`src/rtl/odpc_pkg.sv`:
```
// ============================================================
// Module : odpc_pkg
// Brief  : Shared defaults and state encoding for the LBP output path.
// Rev    : 1.0
// ============================================================
`default_nettype none

package odpc_pkg;

    localparam int c_CODE_W_DEFAULT = 8;
    localparam int c_ERR_W_DEFAULT  = 8;

    typedef enum logic [0:0] {
        COLLECT = 1'b0,
        FULL    = 1'b1
    } state_t;

endpackage

`default_nettype wire

```
`src/rtl/lbp_shift_channel.sv`:
```
// ============================================================
// Module : lbp_shift_channel
// Brief  : MSB-first deserialiser for one channel; holds when not enabled.
// Rev    : 1.0
// ============================================================
`default_nettype none

module lbp_shift_channel
    import odpc_pkg::*;
#(
    parameter int CODE_W = c_CODE_W_DEFAULT
) (
    input  logic              clk,
    input  logic              reset,
    input  logic              i_shift_en,
    input  logic              i_bit,
    output logic [CODE_W-1:0] o_data
);

    logic [CODE_W-1:0] r_data;

    always_ff @(posedge clk or posedge reset) begin
        if (reset) begin
            r_data <= '0;
        end else if (i_shift_en) begin
            r_data <= {r_data[CODE_W-2:0], i_bit};
        end
    end

    assign o_data = r_data;

endmodule

`default_nettype wire

```
`src/rtl/lbp_code_packer.sv`:
```
// ============================================================
// Module : lbp_code_packer
// Brief  : Packs dual-channel serial LBP bits into word pairs with
//          valid/ready output, mismatch flag and saturating error count.
// Rev    : 1.0
// ============================================================
`default_nettype none

module lbp_code_packer
    import odpc_pkg::*;
#(
    parameter int CODE_W = c_CODE_W_DEFAULT,
    parameter int ERR_W  = c_ERR_W_DEFAULT
) (
    input  logic              clk,
    input  logic              reset,
    input  logic              bit_valid,
    output logic              bit_ready,
    input  logic              lbp_bit1,
    input  logic              lbp_bit2,
    input  logic              minmax_on,
    output logic              code_valid,
    input  logic              code_ready,
    output logic [CODE_W-1:0] code1,
    output logic [CODE_W-1:0] code2,
    output logic              code_mismatch,
    output logic              code_minmax,
    output logic [ERR_W-1:0]  err_count
);

    localparam int                 c_CNT_W   = (CODE_W > 1) ? $clog2(CODE_W) : 1;
    localparam logic [c_CNT_W-1:0] c_LAST    = c_CNT_W'(CODE_W - 1);
    localparam logic [ERR_W-1:0]   c_ERR_MAX = '1;

    state_t             r_state;
    logic [c_CNT_W-1:0] r_bit_cnt;
    logic               r_tag;
    logic               r_bit_ready;
    logic [CODE_W-1:0]  r_code1;
    logic [CODE_W-1:0]  r_code2;
    logic               r_code_valid;
    logic               r_code_mismatch;
    logic               r_code_minmax;
    logic [ERR_W-1:0]   r_err_count;

    logic [CODE_W-1:0]  w_sr1;
    logic [CODE_W-1:0]  w_sr2;
    logic [CODE_W-1:0]  w_word1;
    logic [CODE_W-1:0]  w_word2;
    logic               w_accept;
    logic               w_last;
    logic               w_slot_free;
    logic               w_load;

    lbp_shift_channel #(.CODE_W(CODE_W)) u_ch1 (
        .clk        (clk),
        .reset      (reset),
        .i_shift_en (w_accept),
        .i_bit      (lbp_bit1),
        .o_data     (w_sr1)
    );

    lbp_shift_channel #(.CODE_W(CODE_W)) u_ch2 (
        .clk        (clk),
        .reset      (reset),
        .i_shift_en (w_accept),
        .i_bit      (lbp_bit2),
        .o_data     (w_sr2)
    );

    assign w_accept    = bit_valid && r_bit_ready;
    assign w_last      = w_accept && (r_bit_cnt == c_LAST);
    assign w_slot_free = !r_code_valid || code_ready;
    assign w_load      = (r_state == COLLECT) ? (w_last && w_slot_free) : code_ready;

    // In COLLECT the final bit is still on the inputs; in FULL it already sits in the shifters.
    assign w_word1 = (r_state == FULL) ? w_sr1 : {w_sr1[CODE_W-2:0], lbp_bit1};
    assign w_word2 = (r_state == FULL) ? w_sr2 : {w_sr2[CODE_W-2:0], lbp_bit2};

    always_ff @(posedge clk or posedge reset) begin
        if (reset) begin
            r_state         <= COLLECT;
            r_bit_cnt       <= '0;
            r_tag           <= 1'b0;
            r_bit_ready     <= 1'b0;
            r_code1         <= '0;
            r_code2         <= '0;
            r_code_valid    <= 1'b0;
            r_code_mismatch <= 1'b0;
            r_code_minmax   <= 1'b0;
            r_err_count     <= '0;
        end else begin
            if (w_accept && (r_bit_cnt == '0)) begin
                r_tag <= minmax_on;
            end

            case (r_state)
                COLLECT: begin
                    r_bit_ready <= 1'b1;
                    if (w_last) begin
                        if (w_slot_free) begin
                            r_bit_cnt <= '0;
                        end else begin
                            r_state     <= FULL;
                            r_bit_ready <= 1'b0;
                        end
                    end else if (w_accept) begin
                        r_bit_cnt <= r_bit_cnt + 1'b1;
                    end
                end
                FULL: begin
                    if (code_ready) begin
                        r_state     <= COLLECT;
                        r_bit_cnt   <= '0;
                        r_bit_ready <= 1'b1;
                    end
                end
            endcase

            if (w_load) begin
                r_code1         <= w_word1;
                r_code2         <= w_word2;
                r_code_minmax   <= r_tag;
                r_code_mismatch <= (w_word1 != w_word2);
                r_code_valid    <= 1'b1;
                if ((w_word1 != w_word2) && (r_err_count != c_ERR_MAX)) begin
                    r_err_count <= r_err_count + 1'b1;
                end
            end else if (code_ready) begin
                r_code_valid <= 1'b0;
            end
        end
    end

    assign bit_ready     = r_bit_ready;
    assign code_valid    = r_code_valid;
    assign code1         = r_code1;
    assign code2         = r_code2;
    assign code_mismatch = r_code_mismatch;
    assign code_minmax   = r_code_minmax;
    assign err_count     = r_err_count;

endmodule

`default_nettype wire

```
`config.mk`:
```
export PLATFORM = asap7
export DESIGN_NAME = lbp_code_packer
export DESIGN_NICKNAME = d
export VERILOG_FILES = /design/src/rtl/odpc_pkg.sv /design/src/rtl/lbp_shift_channel.sv /design/src/rtl/lbp_code_packer.sv
export SDC_FILE = /design/constraint.sdc
export NUM_CORES = 1
export LEC_CHECK = 0
export ABC_AREA = 1
export BUFFER_PORTS_ARGS = -buffer_cell BUFx2_ASAP7_75t_R
export CAP_MARGIN = 15
export CORE_ASPECT_RATIO = 0.9
export CORE_MARGIN = 1
export CORE_UTILIZATION = 42
export CORNER = TC
export DETAILED_ROUTE_END_ITERATION = 10
export PLACE_DENSITY = 0.64
export SYNTH_ARGS = -nofsm -noshare
export SYNTH_HDL_FRONTEND = slang
export SYNTH_SLANG_ARGS = --single-unit
```
`constraint.sdc`:
```
# times in ps, capacitances in fF
create_clock -name clk -period 770 [get_ports clk]
set_input_delay 38.5 -clock clk [delete_from_list [all_inputs] [get_ports clk]]
set_output_delay 38.5 -clock clk [all_outputs]
set_load 3 [all_outputs]
```
# --- Word-level counts from Yosys, hierarchy flattened ---
# Index checks and enable logic that the tools add are counted.
totals:
  word_cells: 50
  regBits: 49
  output_inout_bits: 28
  in_bits: 7
op_classes:
  n_reduce_logical: 11
  n_mux: 18
  n_bitwise: 1
  add_sub_neg: 2
  eq_ne: 6
op_table:
  columns: ["op", "count"]
  rows:
  - ["$mux 8", 2]
  - ["$mux 3", 4]
  - ["$mux 1", 9]
  - ["$add 8x1->8 const B", 1]
  - ["$ne 8x8->1", 1]
  - ["$ne 8x8->1 const B", 1]
  - ["$ne 3x3->1 const B", 2]
  - ["$pmux 3 s2", 1]
  - ["$logic_and 1x1->1", 5]
  - ["$pmux 1 s2", 2]
  - ["$add 3x1->3 const B", 1]
  - ["$eq 3x3->1 const B", 1]
  - ["$logic_not 3->1", 1]
  - ["$reduce_and 3->1", 1]
  - ["$ne 2x2->1 const B", 1]
  - ["$reduce_and 2->1", 1]
  - ["$reduce_bool 2->1", 1]
  - ["$logic_not 1->1", 1]
  - ["$logic_or 1x1->1", 1]
  - ["$not 1->1", 1]

# --- Logic depth before layout (Yosys ltp) ---
# Gate-level depths: netlist of run 1.
logic_depth:
  depth_word: 5
  ltp_mapped: 10

# --- By module ---
# A second synthesis of run 1 with hierarchy kept.
hier_totals:
  cells_unflattened: 337
  area_unflattened_um2: 46.860
modules_own_cells:
  columns: ["module", "cells_per_inst", "instances", "seq_area_each_um2", "area_per_inst_um2"]
  rows:
  - ["lbp_code_packer", 251, 1, 12.510, 32.980]
  - ["lbp_shift_channel", 43, 2, 3.033, 6.940]

# --- Worst setup path before layout of run 1 ---
# Ideal clock, no wire load.
synth_path:
  path_type: "reg-to-reg"
  startpoint: "register r_state"
  endpoint: "register r_err_count[0], in the netlist err_count[0]"
  path_stages_with_launch: 9
  setup_ps: 28.5
  t_arrival_ps: 280.9
  period_less_slack_ps: 309.4
  path_slack_ps: 460.6
  path_buffers: 2
  required_ps: 741.5
  cell_sequence: "DFFASRHQNx1 -> BUFx12f -> BUFx12f -> OAI21x1 -> XNOR2x2 -> NAND2x1 -> NOR2x1 -> AOI21x1 -> XOR2x1"
synth_between:
  elab_chain_cells: 4
  word_cells_on_any_way: 6
  cone_classes: "eq/ne (1); mux (3); reduce/logical (2)"
synth_rtl:
  columns: ["element", "line_no", "text"]
  rows:
  - ["start, declared", "lbp_code_packer.sv:35", "state_t r_state;"]
  - ["start signal, assigned", "lbp_code_packer.sv:82", "r_state <= COLLECT;"]
  - ["start signal, assigned", "lbp_code_packer.sv:104", "r_state <= FULL;"]
  - ["start signal, assigned", "lbp_code_packer.sv:113", "r_state <= COLLECT;"]
  - ["$mux 8 (on tied branches)", "lbp_code_packer.sv:77, lbp_code_packer.sv:78", null]
  - ["$ne 8x8->1", "lbp_code_packer.sv:126", "if ((w_word1 != w_word2) && (r_err_count != c_ERR_MAX)) begin"]
  - ["$logic_and 1x1->1", "lbp_code_packer.sv:126", null]
  - ["$reduce_and 2->1 (no line) (*)", null, null]
  - ["end signal, assigned", "lbp_code_packer.sv:127", "r_err_count <= r_err_count + 1'b1;"]
  - ["end, declared", "lbp_code_packer.sv:44", "logic [ERR_W-1:0] r_err_count;"]
# Every way passes the cells marked *; elsewhere a longest branch is shown, timed or not.
# A chain may end at the register's enable or synchronous reset.

# --- Worst setup path in the final report of run 1 ---
layout_path:
  startpoint: "register r_state"
  endpoint: "register r_err_count[6], in the netlist err_count[6]"
# The elaborated chain is that of the path after synthesis.

==> results of run 1 <==
-- layout make-up --
type | count | area, um2
Fill cell | 568 | 47.9
Inverter | 49 | 2.22
Sequential cell | 49 | 18.6
Timing Repair Buffer | 39 | 2.86
Tap cell | 68 | 1.98
Clock buffer | 7 | 0.612
Tie cell | 49 | 2.14
Multi-Input combinational cell | 195 | 19.9
-- critical path, stage by stage, from the launching register on --
cell	delay, ps
DFFASRHQNx1	94
BUFx3	68
INVx4	22
NAND2x1	13
NAND2x1	22
XNOR2x2	40
NAND2x1	13
NOR2x1	17
AOI21x1	43
NAND2x1	18
NAND2x1	15
-- through the flow --
| step | utilization [%] | area [um2] |
|---|---|---|
| global placement | 49.3 | 47.4 |
| finish | 50.2 | 48.3 |
| global route | 50.2 | 48.3 |
| detailed placement | 49.3 | 47.4 |
| CTS | 50.2 | 48.3 |
| floorplan | - | 44.2 |
-- power by group --
group | switching (mW) | internal [mW]
Combinational | 0.0987 | 0.0752
Sequential | 0.0185 | 0.0995
Clock | 0.0222 | 0.0123
-- sequential cells by signal (all words and copies together) (netlist names) --
name           flops
u_ch2.o_data       8
r_bit_cnt          3
u_ch1.o_data       8
code_mismatch      1
code1              8
err_count          8
bit_ready          1
code_valid         1
r_tag              1
r_state            1
code_minmax        1
code2              8
-- what timing repair did --
| item | CTS | global route |
|---|---|---|
| hold buffers | 4 | 0 |
| setup buffers | 0 | 0 |
| hold endpoints to repair | 4 | 0 |
-- kinds of logic (layout without fill, tap and decap cells) --
kind of cell | after synthesis | count (layout) | share of synthesized area, %
other | 1 | 49 | 0.104
xor gates and xnor gates | 22 | 22 | 8.53
buffers and inverters | 58 | 95 | 8.46
AOI/OAI and AO/OA | 65 | 65 | 15.4
DFF | 49 | 49 | 44.2
and+or+nand+nor | 108 | 108 | 23.4
-- layer usage --
layer / global-route usage [%] / routed length [um] / up-vias
M3: 10.9 / 301 / 68
M5: 1.36 / 17 / 0
M7: 0 / 0 / -
M1: - / - / 1037
M4: 1.71 / 30 / 22
M2: 14.5 / 309 / 1444
M6: 0 / 0 / 0
-- layout by cell type, fill, tap and decap left out, types with 13 or more instances in the layout --
| master | n |
|---|---|
| NAND2x1 | 46 |
| BUFx2 | 44 |
| AO21x1 | 35 |
| INVx1 | 46 |
| OAI21x1 | 21 |
| NOR2x1 | 49 |
| TIEHIx1 | 49 |
| DFFASRHQNx1 | 49 |
| XOR2x2 | 13 |
-- final timing paths --
check	start	end	slack [ps]	cells after the start
max	r_state	err_count[6]	375	10
max in group asynchronous	reset	code1[4]	697	2
min	lbp_bit2	u_ch2.o_data[0]	14	3
max reg2reg	r_state	err_count[6]	375	10
min reg2reg	code_mismatch	code_mismatch	57	1
min in group asynchronous	reset	code_minmax	29	2
==> results.yml, run 1 <==
clock_network:
  htree_num_levels: 2
  cts_buffers: 5
  cts.sinks: 49
  clock_latency_ps: 55
  ctsResizeCount: 0
  root_buffer: "BUFx2"
  cts.reportedPaths.clkPinSlew_ps: 41
  cts_tree: "done"
  clk_path_buf_depth: 2
yosys:
  syn_area_um2: 42.1
  synth_cells: 303
  synth_top_cell_by_area: "DFFASRHQNx1"
  synth.top_cells.by_area: "DFFASRHQNx1 44%, NOR2x1 10%, NAND2x1 9.6%, AO21x1 7.3%, OAI21x1 5.8%"
  synth_seq_cells: 49
  synthArstFlopShare_pct: 100
  synth.avg_cell_area_um2: 0.139
  ys_top_cells_by_count: "49 x DFFASRHQNx1, 49 x NOR2x1, 47 x INVx1, 46 x NAND2x1, 35 x AO21x1"
  netlist.area_leader.share_pct: 44.2
  seq_area_frac_synth_pct: 44.2
  yosysWarnings: 1
  synth_ff_type: "DFFASRHQNx1"
  yosysUniqueCellTypes: 27
floorplanning:
  dieArea_um2: 144
  coreArea_um2: 96.2
  fp.dieH_um: 11.5
  initial_core_util_pct: 43.7
  row_count: 34
  io_pins: 35
  die_x_um: 12.5
power_and_ir_drop:
  total_power_mw: 0.326
  ir_drop_uv: 2630
  p_leak_nw: 29.9
  power_density_nw_per_um2: 6760
worst_setup_path:
  crit_path_end_kind: "register"
  crit_fanout: 31
  criticalPathCategory: "register to register"
  arrival_ps: 433
  start_kind: "register"
  required_ps: 808
final_layout:
  drive_above_1_share_pct: 20.6
  final_nets: 395
  n_antenna_cell: 0
  final_cells: 456
  syn_to_final_growth_pct: 14.8
route:
  vias: 2571
  vias_per_cell: 5.64
  drc_errors: 0
  drtIter0Drc: 56
  firstDrtPassIters: 2
  postRouteAntennaNets: 0
  drt-total-wl_um: 658
  wire_per_inst_um: 1.44
sta:
  fmax_mhz: 2530
  rsz0062_at_grt: "false"
  period_share_pct: 51.3
  tightestPinTransition_ps: 218
  setup_ws_ps: 375
  hold_viol_final: 0
  tns_ps: 0
  clock_skew_ps: 5.30
  fin_hold_ws_ps: 14.2
  slew_headroom_pct: 31.9
  setup_viol: 0
  final_max_slew_viol_count: 0
  layout_min_cycle_time_ps: 395
grt:
  grt_max_degree: 50
  grt_pass1_vias: 2383
  grt_pass1_wl_um: 1110
  grt_overflow: 0
  track_usage_pct: 5.81
placement:
  port_buffers: 34
  place_hpwl_um: 492
  placed_cells: 445
  place_congestion: 0.504
  dp_slack_ps: 378
job:
  drv_cap: 0
hold_path:
  hold_class: "primary input to register"
run_status:
  outcome: "complete, no violations"
No activity file was read; power rests on OpenSTA's default activity.
==> inputs of run 2 (changes only) <==
Settings changed: PLACE_DENSITY 0.64 to 0.66.
Clock period 770 ps to 360 ps, I/O delays scaled along.
==> run 2 against run 1 <==
Die area stayed put. Sequential share of layout area is 0.66 points lower. Clock skew up 0.66 ps. Via count rose by 3.3%. First-iteration DRC count decreased by 46%. Fmax is 19% higher. Hold slack worse by 6.8 ps. Sequential cell count did not move. Sequential power up 110%. Total power grew 120%. Routed wire length decreased by 0.61%. Global-route usage increased by 0.12 points. Critical path type unchanged. Largest cell class unchanged. Largest power group unchanged.
==> results.yml, run 2 (same netlist as run 1, synthesis figures left out) <==
route:
  firstDrtPassIters: 3
  postRouteAntennaNets: 0
  vias_per_cell: 5.71
  vias: 2655
  drtIter0Drc: 30
  wire_per_inst_um: 1.41
  drc_errors: 0
  drt-total-wl_um: 654
worst_setup_path:
  rrSetupSlack_ps: 27
  arrival_ps: 370
  rr_endpoint: "err_count[0]"
  required_ps: 397
  start_kind: "register"
  crit_path_end_kind: "register"
  crit_fanout: 31
  cp_slowest_stage_delay_ps: 71
  r2r_cells: 9
  crit_path_top_delay_cell: "DFFASRHQNx1"
  worstPathCellList: "BUFx6f -> INVx4 -> NAND2x1 -> NAND2x1 -> XNOR2x2 -> NAND2x1 -> NOR2x1 -> AOI21x1 -> XOR2x1"
  path_common_cell: "NAND2x1"
  criticalPathCategory: "register to register"
  rr_startpoint: "r_state"
floorplanning:
  coreArea_um2: 96.2
  initial_core_util_pct: 43.7
  row_count: 34
  dieArea_um2: 144
  fp.dieH_um: 11.5
  io_pins: 35
  die_x_um: 12.5
clock_network:
  cts_tree: "done"
  cts.sinks: 49
  htree_num_levels: 2
  cts.reportedPaths.clkPinSlew_ps: 39
  clock_latency_ps: 57
  cts_buffers: 5
  ctsResizeCount: 0
  root_buffer: "BUFx2"
  clk_path_buf_depth: 2
sta:
  rsz0062_at_grt: "false"
  tns_ps: 0
  slew_headroom_pct: 33.9
  tightestPinTransition_ps: 212
  period_share_pct: 92.6
  layout_min_cycle_time_ps: 333
  hold_viol_final: 0
  clock_skew_ps: 5.96
  fmax_mhz: 3000
  setup_ws_ps: 26.8
  setup_viol: 0
  fin_hold_ws_ps: 7.44
  final_max_slew_viol_count: 0
final_layout:
  drive_above_1_share_pct: 22.4
  final_cells: 465
  final_nets: 404
  fin_util_pct: 51.1
  syn_to_final_growth_pct: 16.8
  final_cell_mix: "49 x NOR2x1, 49 x DFFASRHQNx1, 49 x TIEHIx1"
  n_antenna_cell: 0
power_and_ir_drop:
  ir_drop_uv: 5000
  power_density_nw_per_um2: 14300
  p_leak_nw: 31.3
grt:
  grt_pass1_vias: 2495
  grt_pass1_wl_um: 1140
  grt_overflow: 0
  grt_max_degree: 50
  track_usage_pct: 5.93
hold_path:
  hold_class: "primary input to asynchronous set/reset pin"
placement:
  placed_cells: 450
  dp_slack_ps: 28.5
  place_congestion: 0.526
  place_hpwl_um: 505
  port_buffers: 34
run_status:
  outcome: "complete, no violations"
job:
  drv_cap: 0
[run 2: changes by cell type in the layout (fill, tap and decap cells not counted), sizes merged]
cell  previous run  this run
BUF             46        55
[run 2: timing repair]
action,in CTS,in global routing
setup buffers,0,0
hold endpoints to repair,6,0
hold buffers,8,0
[run 2: layer usage]
layer  wire, um  vias to the layer above  track usage (%)
M5           18                        0             1.61
M7            0                        -                0
M4           42                       24             1.68
M1            -                     1055                -
M6            0                        0                0
M2          283                     1475             14.8
M3          310                      101             11.1
[run 2: stage by stage]
stage	cell area (um2)	total power [mW]
floorplan	44.2	0.576
global placement	47.9	0.634
detailed placement	47.9	0.638
CTS	49.1	0.711
global route	49.1	0.736
finish	49.1	0.704
[run 2: final cells by class]
| type | instances | area [um2] |
|---|---|---|
| Tap cell | 68 | 1.98 |
| Tie cell | 49 | 2.14 |
| Fill cell | 539 | 47.0 |
| Timing Repair Buffer | 48 | 3.70 |
| Multi-Input combinational cell | 195 | 19.9 |
| Sequential cell | 49 | 18.6 |
| Inverter | 49 | 2.22 |
| Clock buffer | 7 | 0.612 |
[run 2: worst max path at each step]
stage	startpoint	endpoint	slack, ps	depth (start not counted)
finish	r_state	err_count[0]	27	9
global route	r_state	err_count[0]	11	9
CTS	r_state	err_count[0]	24	9
detailed placement	r_state	err_count[0]	29	9
global placement	r_state	err_count[0]	32	9
floorplan	r_state	err_count[0]	51	8
[run 2: power breakdown]
group,switching [mW],internal [mW]
clock network,0.0474,0.0262
registers,0.0388,0.213
logic,0.213,0.166
total,0.299,0.405
[run 2: worst max-delay path, delay by kind of cell, from the launching register on]
| family | cells | cell delay (ps) |
|---|---|---|
| simple gates | 4 | 62 |
| compound gates | 1 | 43 |
| flops | 1 | 71 |
| buf+inv | 2 | 60 |
| xor+xnor | 2 | 73 |
==> inputs of run 3 (changes only) <==
Settings changed: BUFFER_PORTS_ARGS -buffer_cell BUFx2_ASAP7_75t_R to default, DONT_BUFFER_PORTS from default to 1, PLACE_DENSITY 0.66 to 0.61.
Clock period 360 ps to 429 ps, I/O delays scaled along.
==> run 3 against run 2 <==
Fmax fell by 4.1%. Clock skew up 0.094 ps. Final cell count shrank 6.2%. Sequential power decreased by 16%. Critical path type unchanged.
==> results.yml, run 3 (same netlist as run 1, synthesis figures left out) <==
sta:
  layout_min_cycle_time_ps: 347
  clock_skew_ps: 6.06
  period_share_pct: 81.0
  fmax_mhz: 2880
  slew_headroom_pct: 33.6
  rsz0062_at_grt: "false"
  hold_viol_final: 0
  final_max_slew_viol_count: 0
  setup_viol: 0
  setup_ws_ps: 81.6
  tns_ps: 0
  tightestPinTransition_ps: 213
final_layout:
  final_cell_mix: "49 x NOR2x1, 49 x DFFASRHQNx1, 49 x TIEHIx1"
  fin_util_pct: 48.6
  final_cells: 436
  n_antenna_cell: 0
  drive_above_1_share_pct: 16.3
  syn_to_final_growth_pct: 11.2
  final_nets: 374
  nFillCells: 545
worst_setup_path:
  crit_path_end_kind: "register"
  rr_endpoint: "err_count[0]"
  rrSetupSlack_ps: 82
  start_kind: "register"
  rr_startpoint: "r_state"
  crit_fanout: 26
  required_ps: 466
  arrival_ps: 384
  r2r_cells: 8
  criticalPathCategory: "register to register"
run_status:
  outcome: "complete, no violations"
power_and_ir_drop:
  p_leak_nw: 28.1
  power_density_nw_per_um2: 11900
  ir_drop_uv: 3870
  total_power_mw: 0.558
route:
  drt-total-wl_um: 658
  drtIter0Drc: 27
  wire_per_inst_um: 1.51
  vias_per_cell: 5.73
  firstDrtPassIters: 3
  drc_errors: 0
  postRouteAntennaNets: 0
  vias: 2499
placement:
  dp_slack_ps: 87.3
  place_congestion: 0.521
  placed_cells: 414
  port_buffers: 0
  place_hpwl_um: 490
clock_network:
  htree_num_levels: 2
  clk_path_buf_depth: 2
  cts_buffers: 5
  root_buffer: "BUFx2"
  clock_latency_ps: 56
  cts_tree: "done"
  cts.sinks: 49
  cts.reportedPaths.clkPinSlew_ps: 41
  cts_setup_buffers: 0
grt:
  grt_overflow: 0
  grt_max_degree: 50
  track_usage_pct: 5.82
  grt_pass1_vias: 2300
  grt_pass1_wl_um: 1110
floorplanning:
  initial_core_util_pct: 43.7
  fp.dieH_um: 11.5
  row_count: 34
  coreArea_um2: 96.2
  io_pins: 35
  dieArea_um2: 144
  die_x_um: 12.5
job:
  drv_cap: 0
hold_path:
  hold_class: "primary input to asynchronous set/reset pin"
## run 3: critical path, stage by stage, from the launching register on
cell and delay, ps:
DFFASRHQNx1 66, BUFx3 57, NAND2x1 19, NAND2x1 27
XNOR2x2 41, NAND2x1 13, NOR2x1 16, AOI21x1 43
XOR2x1 33
## run 3: how the worst max path moves through the flow
stage          startpoint  slack (ps)      endpoint
2_1_floorplan     r_state         120  err_count[0]
3_3_place_gp      r_state          91  err_count[0]
3_5_place_dp      r_state          87  err_count[0]
4_1_cts           r_state          84  err_count[0]
5_1_grt           r_state          68  err_count[4]
6_report          r_state          82  err_count[0]
## run 3: power by group
part	switching (mW)	total (mW)	internal, mW	leakage, nW
clock	0.0396	0.0584	0.0187	0.546
combinational	0.172	0.288	0.116	19.4
sequential	0.0325	0.211	0.179	8.07
## run 3: metal layers
metal  track usage [%]  routed length [um]
M6                   0                   0
M4                1.85                  46
M2                14.7                 291
M3                10.8                 304
M5                1.22                  16
M7                   0                   0
## run 3: through the flow
| stage | instance area [um2] | hold WS, ps |
|---|---|---|
| after global routing | 46.8 | 8.08 |
| after detailed placement | 45.2 | 29.7 |
| after CTS | 46.8 | 9.25 |
| after floorplan | 44.2 | 29.4 |
| after global placement | 45.2 | 29.6 |
| final | 46.8 | 9.76 |
## run 3: repair_timing
item	4_1_cts	5_1_grt
setup endpoints to repair	0	0
gates resized for setup	0	0
hold buffers	14	0
hold endpoints to repair	56	0
## run 3: cell type report
type	count	area, um2	area share (%)
multi-input cells	195	19.9	42.5
flip-flops and latches	49	18.6	39.7
inverters	49	2.22	4.74
tie cells	49	2.14	4.58
well taps	68	1.98	4.24
repair buffers	18	1.37	2.93
clock buffers	8	0.583	1.25
